**src/rtl/apb_arb_pkg.sv**
```systemverilog
// Shared types and defaults for the APB master arbiter.
//   arb_state_e : arbiter FSM states
//   rr_next     : cyclic index helper used by the round-robin search
package apb_arb_pkg;

  typedef enum logic [1:0] {
    ARB_IDLE = 2'd0,
    ISSUE    = 2'd1,
    WAIT     = 2'd2,
    RESP     = 2'd3
  } arb_state_e;

  localparam int unsigned DEF_NUM_REQ    = 4;
  localparam int unsigned DEF_ADDR_WIDTH = 32;
  localparam int unsigned DEF_DATA_WIDTH = 32;

  // Index reached by stepping 'step' places after 'base' on a ring of 'n'.
  function automatic int unsigned rr_next(input int unsigned base,
                                          input int unsigned step,
                                          input int unsigned n);
    return (base + step) % n;
  endfunction

endpackage

```
**src/rtl/rr_arbiter.sv**
```systemverilog
// Combinational round-robin winner select.
//   req     : request vector, one bit per requester
//   ptr     : index of the last grantee (lowest priority this round)
//   winner  : first requesting index after ptr, cyclically
//   any_req : at least one request pending
module rr_arbiter
  import apb_arb_pkg::*;
#(
  parameter int unsigned NUM_REQ = DEF_NUM_REQ
) (
  input  logic [NUM_REQ-1:0]         req,
  input  logic [$clog2(NUM_REQ)-1:0] ptr,
  output logic [$clog2(NUM_REQ)-1:0] winner,
  output logic                       any_req
);

  localparam int unsigned ID_W = $clog2(NUM_REQ);

  int unsigned idx;
  logic        found;

  assign any_req = |req;

  // Scan starting one past the pointer so the last grantee is checked last.
  always_comb begin
    winner = ID_W'(0);
    found  = 1'b0;
    idx    = 0;
    for (int unsigned k = 1; k <= NUM_REQ; k++) begin
      idx = rr_next(32'(ptr), k, NUM_REQ);
      if (!found && req[idx]) begin
        winner = ID_W'(idx);
        found  = 1'b1;
      end
    end
  end

endmodule

```
**src/rtl/apb_master_arbiter.sv**
```systemverilog
// Shares one apb_master between NUM_REQ requesters, one transfer at a time.
//   PCLK, PRESETn                 : clock, async active-low reset
//   req/req_addr/req_write/req_wdata : requester side, packed slice i = requester i
//   resp_valid/resp_rdata/resp_err   : one-cycle completion back to the grantee
//   busy, grant_id                : status
//   BADDR/BWRITE/BWDATA/start_transfer : command to apb_master
//   BRDATA, BERR                  : one-cycle result from apb_master
//   PSEL/PENABLE/PREADY           : APB bus taps used to spot completion
module apb_master_arbiter
  import apb_arb_pkg::*;
#(
  parameter int unsigned NUM_REQ    = DEF_NUM_REQ,
  parameter int unsigned ADDR_WIDTH = DEF_ADDR_WIDTH,
  parameter int unsigned DATA_WIDTH = DEF_DATA_WIDTH
) (
  input  logic                             PCLK,
  input  logic                             PRESETn,
  input  logic [NUM_REQ-1:0]               req,
  input  logic [NUM_REQ*ADDR_WIDTH-1:0]    req_addr,
  input  logic [NUM_REQ-1:0]               req_write,
  input  logic [NUM_REQ*DATA_WIDTH-1:0]    req_wdata,
  output logic [NUM_REQ-1:0]               resp_valid,
  output logic [DATA_WIDTH-1:0]            resp_rdata,
  output logic                             resp_err,
  output logic                             busy,
  output logic [$clog2(NUM_REQ)-1:0]       grant_id,
  output logic [ADDR_WIDTH-1:0]            BADDR,
  output logic                             BWRITE,
  output logic [DATA_WIDTH-1:0]            BWDATA,
  output logic                             start_transfer,
  input  logic [DATA_WIDTH-1:0]            BRDATA,
  input  logic                             BERR,
  input  logic                             PSEL,
  input  logic                             PENABLE,
  input  logic                             PREADY
);

  localparam int unsigned ID_W = $clog2(NUM_REQ);

  arb_state_e      state_q;
  arb_state_e      state_d;
  logic [ID_W-1:0] rr_ptr;
  logic [ID_W-1:0] winner;
  logic            any_req;
  logic            grant;
  logic            done;

  logic [ADDR_WIDTH-1:0] addr_arr  [NUM_REQ];
  logic [DATA_WIDTH-1:0] wdata_arr [NUM_REQ];

  // Unpack the requester buses into per-index arrays.
  for (genvar g = 0; g < NUM_REQ; g++) begin : g_slice
    assign addr_arr[g]  = req_addr[g*ADDR_WIDTH +: ADDR_WIDTH];
    assign wdata_arr[g] = req_wdata[g*DATA_WIDTH +: DATA_WIDTH];
  end

  assign done = PSEL & PENABLE & PREADY;

  rr_arbiter #(
    .NUM_REQ (NUM_REQ)
  ) u_rr (
    .req     (req),
    .ptr     (rr_ptr),
    .winner  (winner),
    .any_req (any_req)
  );

  // State register.
  always_ff @(posedge PCLK or negedge PRESETn) begin
    if (!PRESETn) begin
      state_q <= ARB_IDLE;
    end else begin
      state_q <= state_d;
    end
  end

  // Next state; RESP re-arbitrates so back-to-back grants lose no cycle.
  always_comb begin
    state_d = state_q;
    grant   = 1'b0;
    case (state_q)
      ARB_IDLE: begin
        if (any_req) begin
          grant   = 1'b1;
          state_d = ISSUE;
        end
      end
      ISSUE: begin
        state_d = WAIT;
      end
      WAIT: begin
        if (done) begin
          state_d = RESP;
        end
      end
      RESP: begin
        if (any_req) begin
          grant   = 1'b1;
          state_d = ISSUE;
        end else begin
          state_d = ARB_IDLE;
        end
      end
      default: begin
        state_d = ARB_IDLE;
      end
    endcase
  end

  // Payload capture at grant and registered status/strobe outputs.
  always_ff @(posedge PCLK or negedge PRESETn) begin
    if (!PRESETn) begin
      rr_ptr         <= ID_W'(NUM_REQ - 1);
      grant_id       <= ID_W'(0);
      BADDR          <= '0;
      BWRITE         <= 1'b0;
      BWDATA         <= '0;
      start_transfer <= 1'b0;
      busy           <= 1'b0;
      resp_valid     <= '0;
    end else begin
      if (grant) begin
        rr_ptr   <= winner;
        grant_id <= winner;
        BADDR    <= addr_arr[winner];
        BWRITE   <= req_write[winner];
        BWDATA   <= wdata_arr[winner];
      end
      start_transfer <= (state_d == ISSUE);
      busy           <= (state_d != ARB_IDLE);
      // grant_id cannot change on the WAIT->RESP edge, so it is safe to decode here.
      resp_valid     <= (state_d == RESP) ? (NUM_REQ'(1) << grant_id) : '0;
    end
  end

  // apb_master holds BRDATA/BERR for one cycle only, so pass them straight through.
  assign resp_rdata = (state_q == RESP) ? BRDATA : '0;
  assign resp_err   = (state_q == RESP) && BERR;

endmodule

```
**config.mk**
```make
export PLATFORM = asap7
export DESIGN_NAME = apb_master_arbiter
export DESIGN_NICKNAME = d
export VERILOG_FILES = /design/src/rtl/apb_arb_pkg.sv /design/src/rtl/rr_arbiter.sv /design/src/rtl/apb_master_arbiter.sv
export SDC_FILE = /design/constraint.sdc
export NUM_CORES = 1
export LEC_CHECK = 0
export BUFFER_PORTS_ARGS = -buffer_cell BUFx2_ASAP7_75t_R
export CORE_AREA = 1.5 1.5 14.9 15.1
export CORNER = BC
export CTS_BUF_LIST = BUFx4_ASAP7_75t_R BUFx8_ASAP7_75t_R
export DETAILED_ROUTE_END_ITERATION = 10
export DIE_AREA = 0 0 16.4 16.6
export PLACE_DENSITY = 0.88
export SLEW_MARGIN = 20
export SYNTH_ARGS = -nofsm -noshare
export SYNTH_HDL_FRONTEND = slang
export SYNTH_SLANG_ARGS = --single-unit
```
**constraint.sdc**
```tcl
# times in ps, capacitances in fF
create_clock -name PCLK -period 500 [get_ports PCLK]
set_input_delay 150 -clock PCLK [delete_from_list [all_inputs] [get_ports PCLK]]
set_output_delay 150 -clock PCLK [all_outputs]
set_load 2 [all_outputs]
```
==> results of run 1 <==
## placed cells by master (no fill, tap or decap), types with 2 or more instances in the layout
master       Yosys  layout
INVx1           77      77
BUFx3           15      11
DFFASRHQNx1     77      77
TIEHIx1          1      77
AO21x1          68      67
INVx5            1       2
BUFx2           46     407
AO221x1         38      38
AOI21x1          2       2
AND2x2         164     164
INVx3            0       2
BUFx4            0       9
NOR2x1           5       5
OA211x2         67      67
OR2x2            2       2
INVx2            1       3
AND3x1           4       4
AO221x2         27      27
AO22x1          65      65
## metal layers
metal	routed length, µm	vias to the layer above	part of all wire (%)	global-route usage [%]
M4	523	275	17	6.35
M3	1270	882	42	22.9
M6	0	0	0	0
M5	340	0	11	9.04
M7	0	-	0	0
M2	877	4354	29	25.2
M1	-	3222	-	-
## power groups by stage
stage	clock network (mW)	registers [mW]	logic (mW)
after floorplan	0	0.439	1.15
after global placement	0	0.443	1.35
after detailed placement	0	0.444	1.36
after CTS	0.148	0.438	1.36
after global routing	0.155	0.441	1.42
final	0.148	0.437	1.36
## cell families (layout without fill, tap and decap cells)
group / after synthesis / in the layout / synth area share, %
AO/OA/AOI/OAI: 270 / 270 / 37.2
XOR/XNOR: 1 / 1 / 0.198
buffers and inverters: 153 / 513 / 11.6
flip-flops: 77 / 77 / 33.0
other: 1 / 77 / 0.0495
AND/OR/NAND/NOR: 180 / 180 / 17.9
## Yosys cell counts, drive strengths merged
| library cell | instances | area [µm²] |
|---|---|---|
| AND2 | 165 | 14.5 |
| AND3 | 4 | 0.350 |
| AND5 | 1 | 0.117 |
| AO21 | 68 | 5.95 |
| AO22 | 65 | 8.53 |
| AO221 | 65 | 9.87 |
| AOI21 | 2 | 0.233 |
| AOI211 | 1 | 0.175 |
| AOI221 | 1 | 0.204 |
| BUF | 74 | 6.68 |
| DFFASRHQN | 77 | 29.2 |
| INV | 79 | 3.53 |
| NAND2 | 1 | 0.0875 |
| NOR2 | 5 | 0.437 |
| OA211 | 67 | 7.81 |
| OAI21 | 1 | 0.117 |
| OR2 | 2 | 0.175 |
| OR3 | 2 | 0.190 |
| TIEHI | 1 | 0.0437 |
| XOR2 | 1 | 0.175 |
## worst max-delay path: cells and delay by family
kind	cells	cell delay, ps
simple gates	2	63
compound gates	3	100
buf+inv	2	56
## state kept, by name (all words and copies together) (netlist names)
register        cells
busy                1
state_q             2
BADDR              32
start_transfer      1
rr_ptr              2
BWDATA             32
grant_id            2
resp_valid          4
BWRITE              1
## final cells by class
cell class / count / area, µm²
multi-input cells: 451 / 48.9
fillers: 1000 / 56.4
flip-flops and latches: 77 / 29.2
clock buffers: 10 / 1.09
clock inverters: 6 / 0.452
well taps: 98 / 2.86
inverters: 79 / 3.53
repair buffers: 418 / 30.6
tie cells: 77 / 3.37
## per-stage QoR
step | util, % | setup slack, ps | instances | area, µm² | hold WS, ps
after floorplan | - | 185 | 758 | 91.7 | 40.2
after global placement | 67.2 | 107 | 1200 | 119 | 42.7
after detailed placement | 67.2 | 106 | 1200 | 119 | 43.0
after CTS | 68.0 | 128 | 1216 | 120 | 42.4
after global routing | 68.0 | 118 | 1216 | 120 | 43.9
final | 68.0 | 122 | 1216 | 120 | 42.3
## how the worst min path moves through the flow
stage                              end  slack, ps  cells past startpoint
2_1_floorplan    rr_ptr[0]$_DFFE_PN1P_         40                      1
4_1_cts        resp_valid[1]$_DFF_PN0_         42                      1
3_5_place_dp     rr_ptr[0]$_DFFE_PN1P_         43                      1
3_3_place_gp     rr_ptr[0]$_DFFE_PN1P_         43                      1
6_report       resp_valid[1]$_DFF_PN0_         42                      1
5_1_grt        resp_valid[1]$_DFF_PN0_         44                      1
==> impl_metrics.json, run 1 <==
{
  "synthCells": 682,
  "rsz0062_at_grt": "false",
  "ioPinCount": 408,
  "hold_class": "reg2reg",
  "cts_made_buffers": 9,
  "setup_viol": 0,
  "cts_root_buf": "BUFx4",
  "fin_skew_ps": 2.59,
  "cts_setup_buffers": 0,
  "cellLeakagePower_nw": 61.3,
  "place_hpwl_mm": 2.34,
  "die_h_um": 16.6,
  "ant_nets": 0,
  "num-nets-final": 1415,
  "wl_per_cell_um": 2.47,
  "first_iter_violations": 265,
  "start_kind": "primary input",
  "path_class": "in2reg",
  "p_total_mw": 1.95,
  "endpoint": "BADDR[25]$_DFFE_PN0P_",
  "internal-power_mw": 1.15,
  "slew_headroom_pct": 36.3,
  "outcome": "finished clean",
  "diodes": 0,
  "ys_ff_latch": 77,
  "row_count": 49,
  "grt_first_pass_wirelength_mm": 4.41,
  "cts_buffer_depth": 2,
  "netlist_area_um2": 88.4,
  "p_seq_share_pct": 22.4,
  "regToRegSetupSlack_ps": 217,
  "p_per_area_nw_per_um2": 16200,
  "slowest_stage": "OA211x2",
  "hp-start": "grant_id[1]$_DFFE_PN0P_",
  "crit_start": "req[3]",
  "cp.arrival_ps": 420,
  "place.gp.congestion": 0.595,
  "drc": 0,
  "track_usage_pct": 12.8,
  "cts_tree": "done",
  "synth.distinct_cells": 28,
  "vias": 8733,
  "min_period_ps": 378,
  "avgViaCountPerCell": 7.18,
  "ff2ff_path_depth": 5,
  "peakVddDrop_mv": 5.53,
  "first_global_vias": 8085,
  "core_um2": 176,
  "cts_resized": 0,
  "clockPowerShare_pct": 7.6,
  "drive_gt1_share_pct": 62.5,
  "area_growth_syn_to_layout_pct": 35.9,
  "required_ps": 542,
  "die_x_um": 16.4,
  "die-area_um2": 272,
  "avgSynthCellArea_um2": 0.130,
  "path_max_fanout": 62,
  "fin_crit_sh_pct": 75.5,
  "drt-total-wl_mm": 3.01,
  "tns_ps": 0,
  "end_kind": "register",
  "grt_overflow_total": 0,
  "drv_slew": 0,
  "worstMarginPinSlew_ps": 204,
  "worstReg2RegStart": "state_q[0]$_DFF_PN0_",
  "seq_area_frac_synth_pct": 33.0,
  "hold_buffers": 0,
  "reg2reg_to": "BWDATA[15]$_DFFE_PN0P_",
  "hold_viol_final": 0,
  "drtPass1Iterations": 4,
  "numPortBuffers": 407,
  "clock_latency_ps": 47,
  "power_frac_comb_pct": 70.0,
  "htree_levels": 3,
  "p_sw_uw": 799,
  "path_cells": "BUFx2, NOR2x1, OR3x2, BUFx3, OA211x2, AO21x1, AO221x2",
  "power.share.switching_pct": 41.0,
  "critPathMaxStageDelay_ps": 60,
  "max_freq_mhz": 2650,
  "initial_core_util_pct": 50.1,
  "max-cap-violations": 0,
  "clk_pin_slew_ps": 18,
  "yosysWarnings": 1,
  "grt_max_degree": 68,
  "cts.sinks": 77
}
No activity file was read; power rests on OpenSTA's default activity.
==> run 2: changes to the inputs <==
Settings changed: CORE_AREA 1.5 1.5 14.9 15.1 to 1.5 1.5 16 16.2, DIE_AREA 0 0 16.4 16.6 to 0 0 17.5 17.7, PLACE_DENSITY 0.88 to 0.8.
Clock period 500 ps to 310 ps, I/O delays scaled along.
==> run 2 against run 1 <==
Net effect: cell area increased by 1.4%; core utilization fell by 10 points; sequential power is 62% higher; first-iteration DRC count up 0.38%; setup slack got worse by 100 ps; hold slack improved by 1.9 ps; critical path depth decreased by 3; critical endpoint is now resp_rdata[2]; die area increased by 14%; largest cell class unchanged; wire length is 1.7% higher.
==> impl_metrics.json, run 2 (synthesis results as in run 1) <==
{
  "cts_root_buf": "BUFx4",
  "regToRegSetupSlack_ps": 65,
  "num-nets-final": 1424,
  "worstMarginPinSlew_ps": 122,
  "tns_ps": 0,
  "max_freq_mhz": 3440,
  "first_global_vias": 8220,
  "max-cap-violations": 0,
  "drc": 0,
  "clockPowerShare_pct": 7.5,
  "cts_tree": "done",
  "multi_input_comb_area_um2": 49.0,
  "power_frac_comb_pct": 70.4,
  "die-area_um2": 310,
  "end_kind": "output pin",
  "cellLeakagePower_nw": 62.6,
  "seqCellArea_um2": 29.2,
  "min_period_ps": 291,
  "cts.sinks": 77,
  "p_seq_share_pct": 22.2,
  "drt-total-wl_mm": 3.06,
  "fin_crit_sh_pct": 93.9,
  "mostFrequentLayoutCells": "407 x BUFx2, 164 x AND2x2, 77 x DFFASRHQNx1, 77 x TIEHIx1, 77 x INVx1",
  "final_util_pct": 57.7,
  "power.share.switching_pct": 40.5,
  "die_h_um": 17.7,
  "drtPass1Iterations": 4,
  "cp.arrival_ps": 198,
  "top_regs": "BADDR (32), BWDATA (32), resp_valid (4)",
  "hold_class": "reg2reg",
  "place_hpwl_mm": 2.40,
  "place.gp.congestion": 0.585,
  "outcome": "finished clean",
  "hold_viol_final": 0,
  "ant_nets": 0,
  "peakVddDrop_mv": 10.5,
  "setup_viol": 0,
  "core_um2": 211,
  "start_kind": "register",
  "initial_core_util_pct": 41.9,
  "path_class": "reg2out",
  "vias": 8776,
  "area_growth_syn_to_layout_pct": 37.7,
  "cts_made_buffers": 9,
  "grt_max_degree": 71,
  "internal-power_mw": 1.90,
  "cts_setup_buffers": 0,
  "row_count": 54,
  "clk_pin_slew_ps": 18,
  "layout_commonest_cell": "BUFx2",
  "required_ps": 217,
  "fill_cells": 1209,
  "cts_buffer_depth": 2,
  "avgViaCountPerCell": 7.11,
  "p_per_area_nw_per_um2": 26200,
  "die_x_um": 17.5,
  "grt_overflow_total": 0,
  "drive_gt1_share_pct": 62.9,
  "ioPinCount": 408,
  "slew_headroom_pct": 62.0,
  "p_sw_mw": 1.29,
  "drv_slew": 0,
  "clock_latency_ps": 47,
  "fin_skew_ps": 3.08,
  "grt_first_pass_wirelength_mm": 4.53,
  "wl_per_cell_um": 2.48,
  "first_iter_violations": 266,
  "rsz0062_at_grt": "false",
  "diodes": 0,
  "htree_levels": 3,
  "numPortBuffers": 407,
  "path_max_fanout": 22,
  "track_usage_pct": 11.5
}
[run 2: repair_timing]
| item | CTS | global route |
|---|---|---|
| hold buffers | 0 | 0 |
| endpoints found under the hold margin | 0 | 0 |
| gates resized for setup | 0 | 1 |
| endpoints found under the setup margin | 0 | 4 |
[run 2: area by class of cell]
type | count | area share [%]
clock buffer | 13 | 1.15
sequential | 77 | 24.0
tie | 77 | 2.77
inverter | 79 | 2.90
multi-input combinational | 451 | 40.3
timing repair buffer | 427 | 26.3
clock inverter | 2 | 0.0959
tap | 108 | 2.59
[run 2: final timing paths]
path	cells past startpoint	from	to
worst min register to register	1	grant_id[1]$_DFFE_PN0P_	resp_valid[0]$_DFF_PN0_
worst min-delay path	1	grant_id[1]$_DFFE_PN0P_	resp_valid[0]$_DFF_PN0_
worst max-delay path	4	state_q[1]$_DFF_PN0_	resp_rdata[2]
worst max register to register	6	rr_ptr[0]$_DFFE_PN1P_	BADDR[30]$_DFFE_PN0P_
max in group asynchronous	2	PRESETn	BADDR[7]$_DFFE_PN0P_
min in group asynchronous	1	PRESETn	BWDATA[12]$_DFFE_PN0P_
[run 2: power groups by stage]
stage / Clock [mW] / Sequential (mW) / Combinational [mW]
3_5_place_dp: 0 / 0.715 / 2.24
4_1_cts: 0.240 / 0.705 / 2.24
2_1_floorplan: 0 / 0.709 / 1.86
5_1_grt: 0.251 / 0.713 / 2.34
3_3_place_gp: 0 / 0.713 / 2.23
6_report: 0.237 / 0.706 / 2.24
[run 2: layer usage]
| layer | vias up | wire length [µm] | part of all wire, % | track usage, % |
|---|---|---|---|---|
| M7 | - | 0 | 0 | 0 |
| M6 | 0 | 0 | 0 | 0 |
| M5 | 0 | 381 | 12 | 8.61 |
| M4 | 281 | 471 | 15 | 5.66 |
| M3 | 821 | 1280 | 42 | 20.4 |
| M2 | 4434 | 923 | 30 | 22.4 |
| M1 | 3240 | - | - | - |
[run 2: critical path, stage by stage, from the launching register on]
cell and delay, ps:
DFFASRHQNx1 55, NOR2x2 24, BUFx3 30, AND2x2 20
BUFx2 15
[run 2: metrics by stage]
stage               area, µm²  setup slack, ps  instances  power (mW)  hold WS [ps]
floorplan                91.7             67.6        758        2.56          40.2
global placement          120             13.9       1219        2.94          43.0
detailed placement        120             12.7       1219        2.95          43.3
CTS                       122             7.39       1234        3.19          43.6
global route              122             8.20       1234        3.30          45.6
finish                    122             19.0       1234        3.18          44.2
==> run 3: changes to the inputs <==
Settings changed: CORE_AREA 1.5 1.5 16 16.2 to 1.5 1.5 15.4 15.6, DIE_AREA 0 0 17.5 17.7 to 0 0 16.9 17.1, PLACE_DENSITY 0.8 to 0.93.
Clock period 310 ps to 301 ps, I/O delays scaled along.
==> run 3 against run 2 <==
Net effect: clock power grew 2%; register-to-register slack lost 3 ps; sequential power grew 3.1%; global-route usage grew 0.56 points; critical path depth is the same; critical path type unchanged; largest cell class unchanged.
==> impl_metrics.json, run 3 (synthesis results as in run 1) <==
{
  "required_ps": 211,
  "fin_crit_sh_pct": 93.9,
  "worstMarginPinSlew_ps": 120,
  "ant_nets": 0,
  "drc": 0,
  "p_total_mw": 3.28,
  "cts_tree": "done",
  "setup_viol": 0,
  "drv_slew": 0,
  "cts_buffer_depth": 2,
  "area_growth_syn_to_layout_pct": 37.6,
  "initial_core_util_pct": 46.2,
  "hold_class": "reg2reg",
  "row_count": 51,
  "die_x_um": 16.9,
  "drtPass1Iterations": 4,
  "grt_first_pass_wirelength_mm": 4.44,
  "clk_pin_slew_ps": 20,
  "layout_commonest_cell": "BUFx2",
  "cellLeakagePower_nw": 62.7,
  "dp_slack_ps": 30.4,
  "cts.sinks": 77,
  "min_period_ps": 283,
  "core_um2": 191,
  "first_iter_violations": 257,
  "cts_root_buf": "BUFx4",
  "wl_per_cell_um": 2.47,
  "placed_area_um2": 120,
  "p_per_area_nw_per_um2": 27000,
  "place_hpwl_mm": 2.40,
  "max_freq_mhz": 3540,
  "drt-total-wl_mm": 3.03,
  "slew_headroom_pct": 62.4,
  "routed-wl-m4_um": 483,
  "cts_setup_buffers": 0,
  "diodes": 0,
  "vias": 8866,
  "whs_ps": 40.7,
  "place.gp.congestion": 0.581,
  "ioPinCount": 408,
  "grt_max_degree": 71,
  "outcome": "finished clean",
  "start_kind": "register",
  "first_global_vias": 8314,
  "rsz0062_at_grt": "false",
  "end_kind": "output pin",
  "fin_skew_ps": 2.71,
  "top_regs": "BADDR (32), BWDATA (32), resp_valid (4)",
  "avgViaCountPerCell": 7.21,
  "cp.arrival_ps": 192,
  "die_h_um": 17.1,
  "cts_made_buffers": 9,
  "grt_overflow_total": 0,
  "wl_m3_mm": 1.33,
  "numPortBuffers": 407,
  "track_usage_pct": 12.0,
  "max-cap-violations": 0,
  "htree_levels": 3,
  "drive_gt1_share_pct": 62.9,
  "design_area_um2": 122,
  "num-nets-final": 1424,
  "hold_viol_final": 0,
  "peakVddDrop_mv": 14.6,
  "mostFrequentLayoutCells": "407 x BUFx2, 164 x AND2x2, 77 x DFFASRHQNx1, 77 x TIEHIx1, 77 x INVx1",
  "tns_ps": 0,
  "fin_ws_ps": 18.3,
  "die-area_um2": 289,
  "clock_latency_ps": 47,
  "wirelength_m2_um": 885,
  "path_class": "reg2out",
  "path_max_fanout": 21
}
-- run 3: cell count changes in the layout (fill, tap and decap cells not counted) --
cell,previous run,this run
BUFx3,11,10
BUFx4,12,9
BUFx6f,9,10
BUFx8,1,0
INVx2,3,2
INVx3,0,2
INVx4,0,1
INVx5,1,4
-- run 3: metal layers --
layer / up-vias / track usage (%)
M7: - / 0
M3: 909 / 22.5
M4: 267 / 5.53
M6: 0 / 0
M1: 3240 / -
M2: 4448 / 23.1
M5: 2 / 8.43
-- run 3: worst paths after layout --
kind | start | end | slack [ps] | depth (start not counted)
min in group asynchronous | PRESETn | BADDR[18]$_DFFE_PN0P_ | 56 | 1
worst min register to register | grant_id[1]$_DFFE_PN0P_ | resp_valid[1]$_DFF_PN0_ | 41 | 1
worst max register to register | state_q[0]$_DFF_PN0_ | BADDR[9]$_DFFE_PN0P_ | 62 | 5
max in group asynchronous | PRESETn | BADDR[24]$_DFFE_PN0P_ | 166 | 2
worst max-delay path | state_q[1]$_DFF_PN0_ | resp_rdata[2] | 18 | 4
worst min-delay path | grant_id[1]$_DFFE_PN0P_ | resp_valid[1]$_DFF_PN0_ | 41 | 1
-- run 3: timing repair --
item | 4_1_cts | 5_1_grt
resized for setup | 0 | 1
hold buffers | 0 | 0
endpoints found under the setup margin | 0 | 19
endpoints found under the hold margin | 0 | 0
-- run 3: cell type report --
type,count,area [µm²]
Clock buffer,9,0.919
Clock inverter,7,0.598
Fill cell,1016,69.5
Inverter,79,3.53
Multi-Input combinational cell,451,49.0
Sequential cell,77,29.2
Tap cell,102,2.97
Tie cell,77,3.37
Timing Repair Buffer,427,32.0
-- run 3: worst max-delay path: stages, from the launching register on --
cell and delay, ps:
DFFASRHQNx1 56, NOR2x2 26, BUFx6f 25, AND2x2 18
BUFx2 15
-- run 3: through the flow --
step / utilization, % / cells
3_5_place_dp: 62.8 / 1213
6_report: 63.6 / 1229
4_1_cts: 63.6 / 1229
5_1_grt: 63.6 / 1229
3_3_place_gp: 62.8 / 1213
2_1_floorplan: - / 758
-- run 3: power breakdown --
group,switching (mW),internal [mW]
Clock,0.155,0.0864
Sequential,0.0683,0.660
Combinational,1.13,1.18
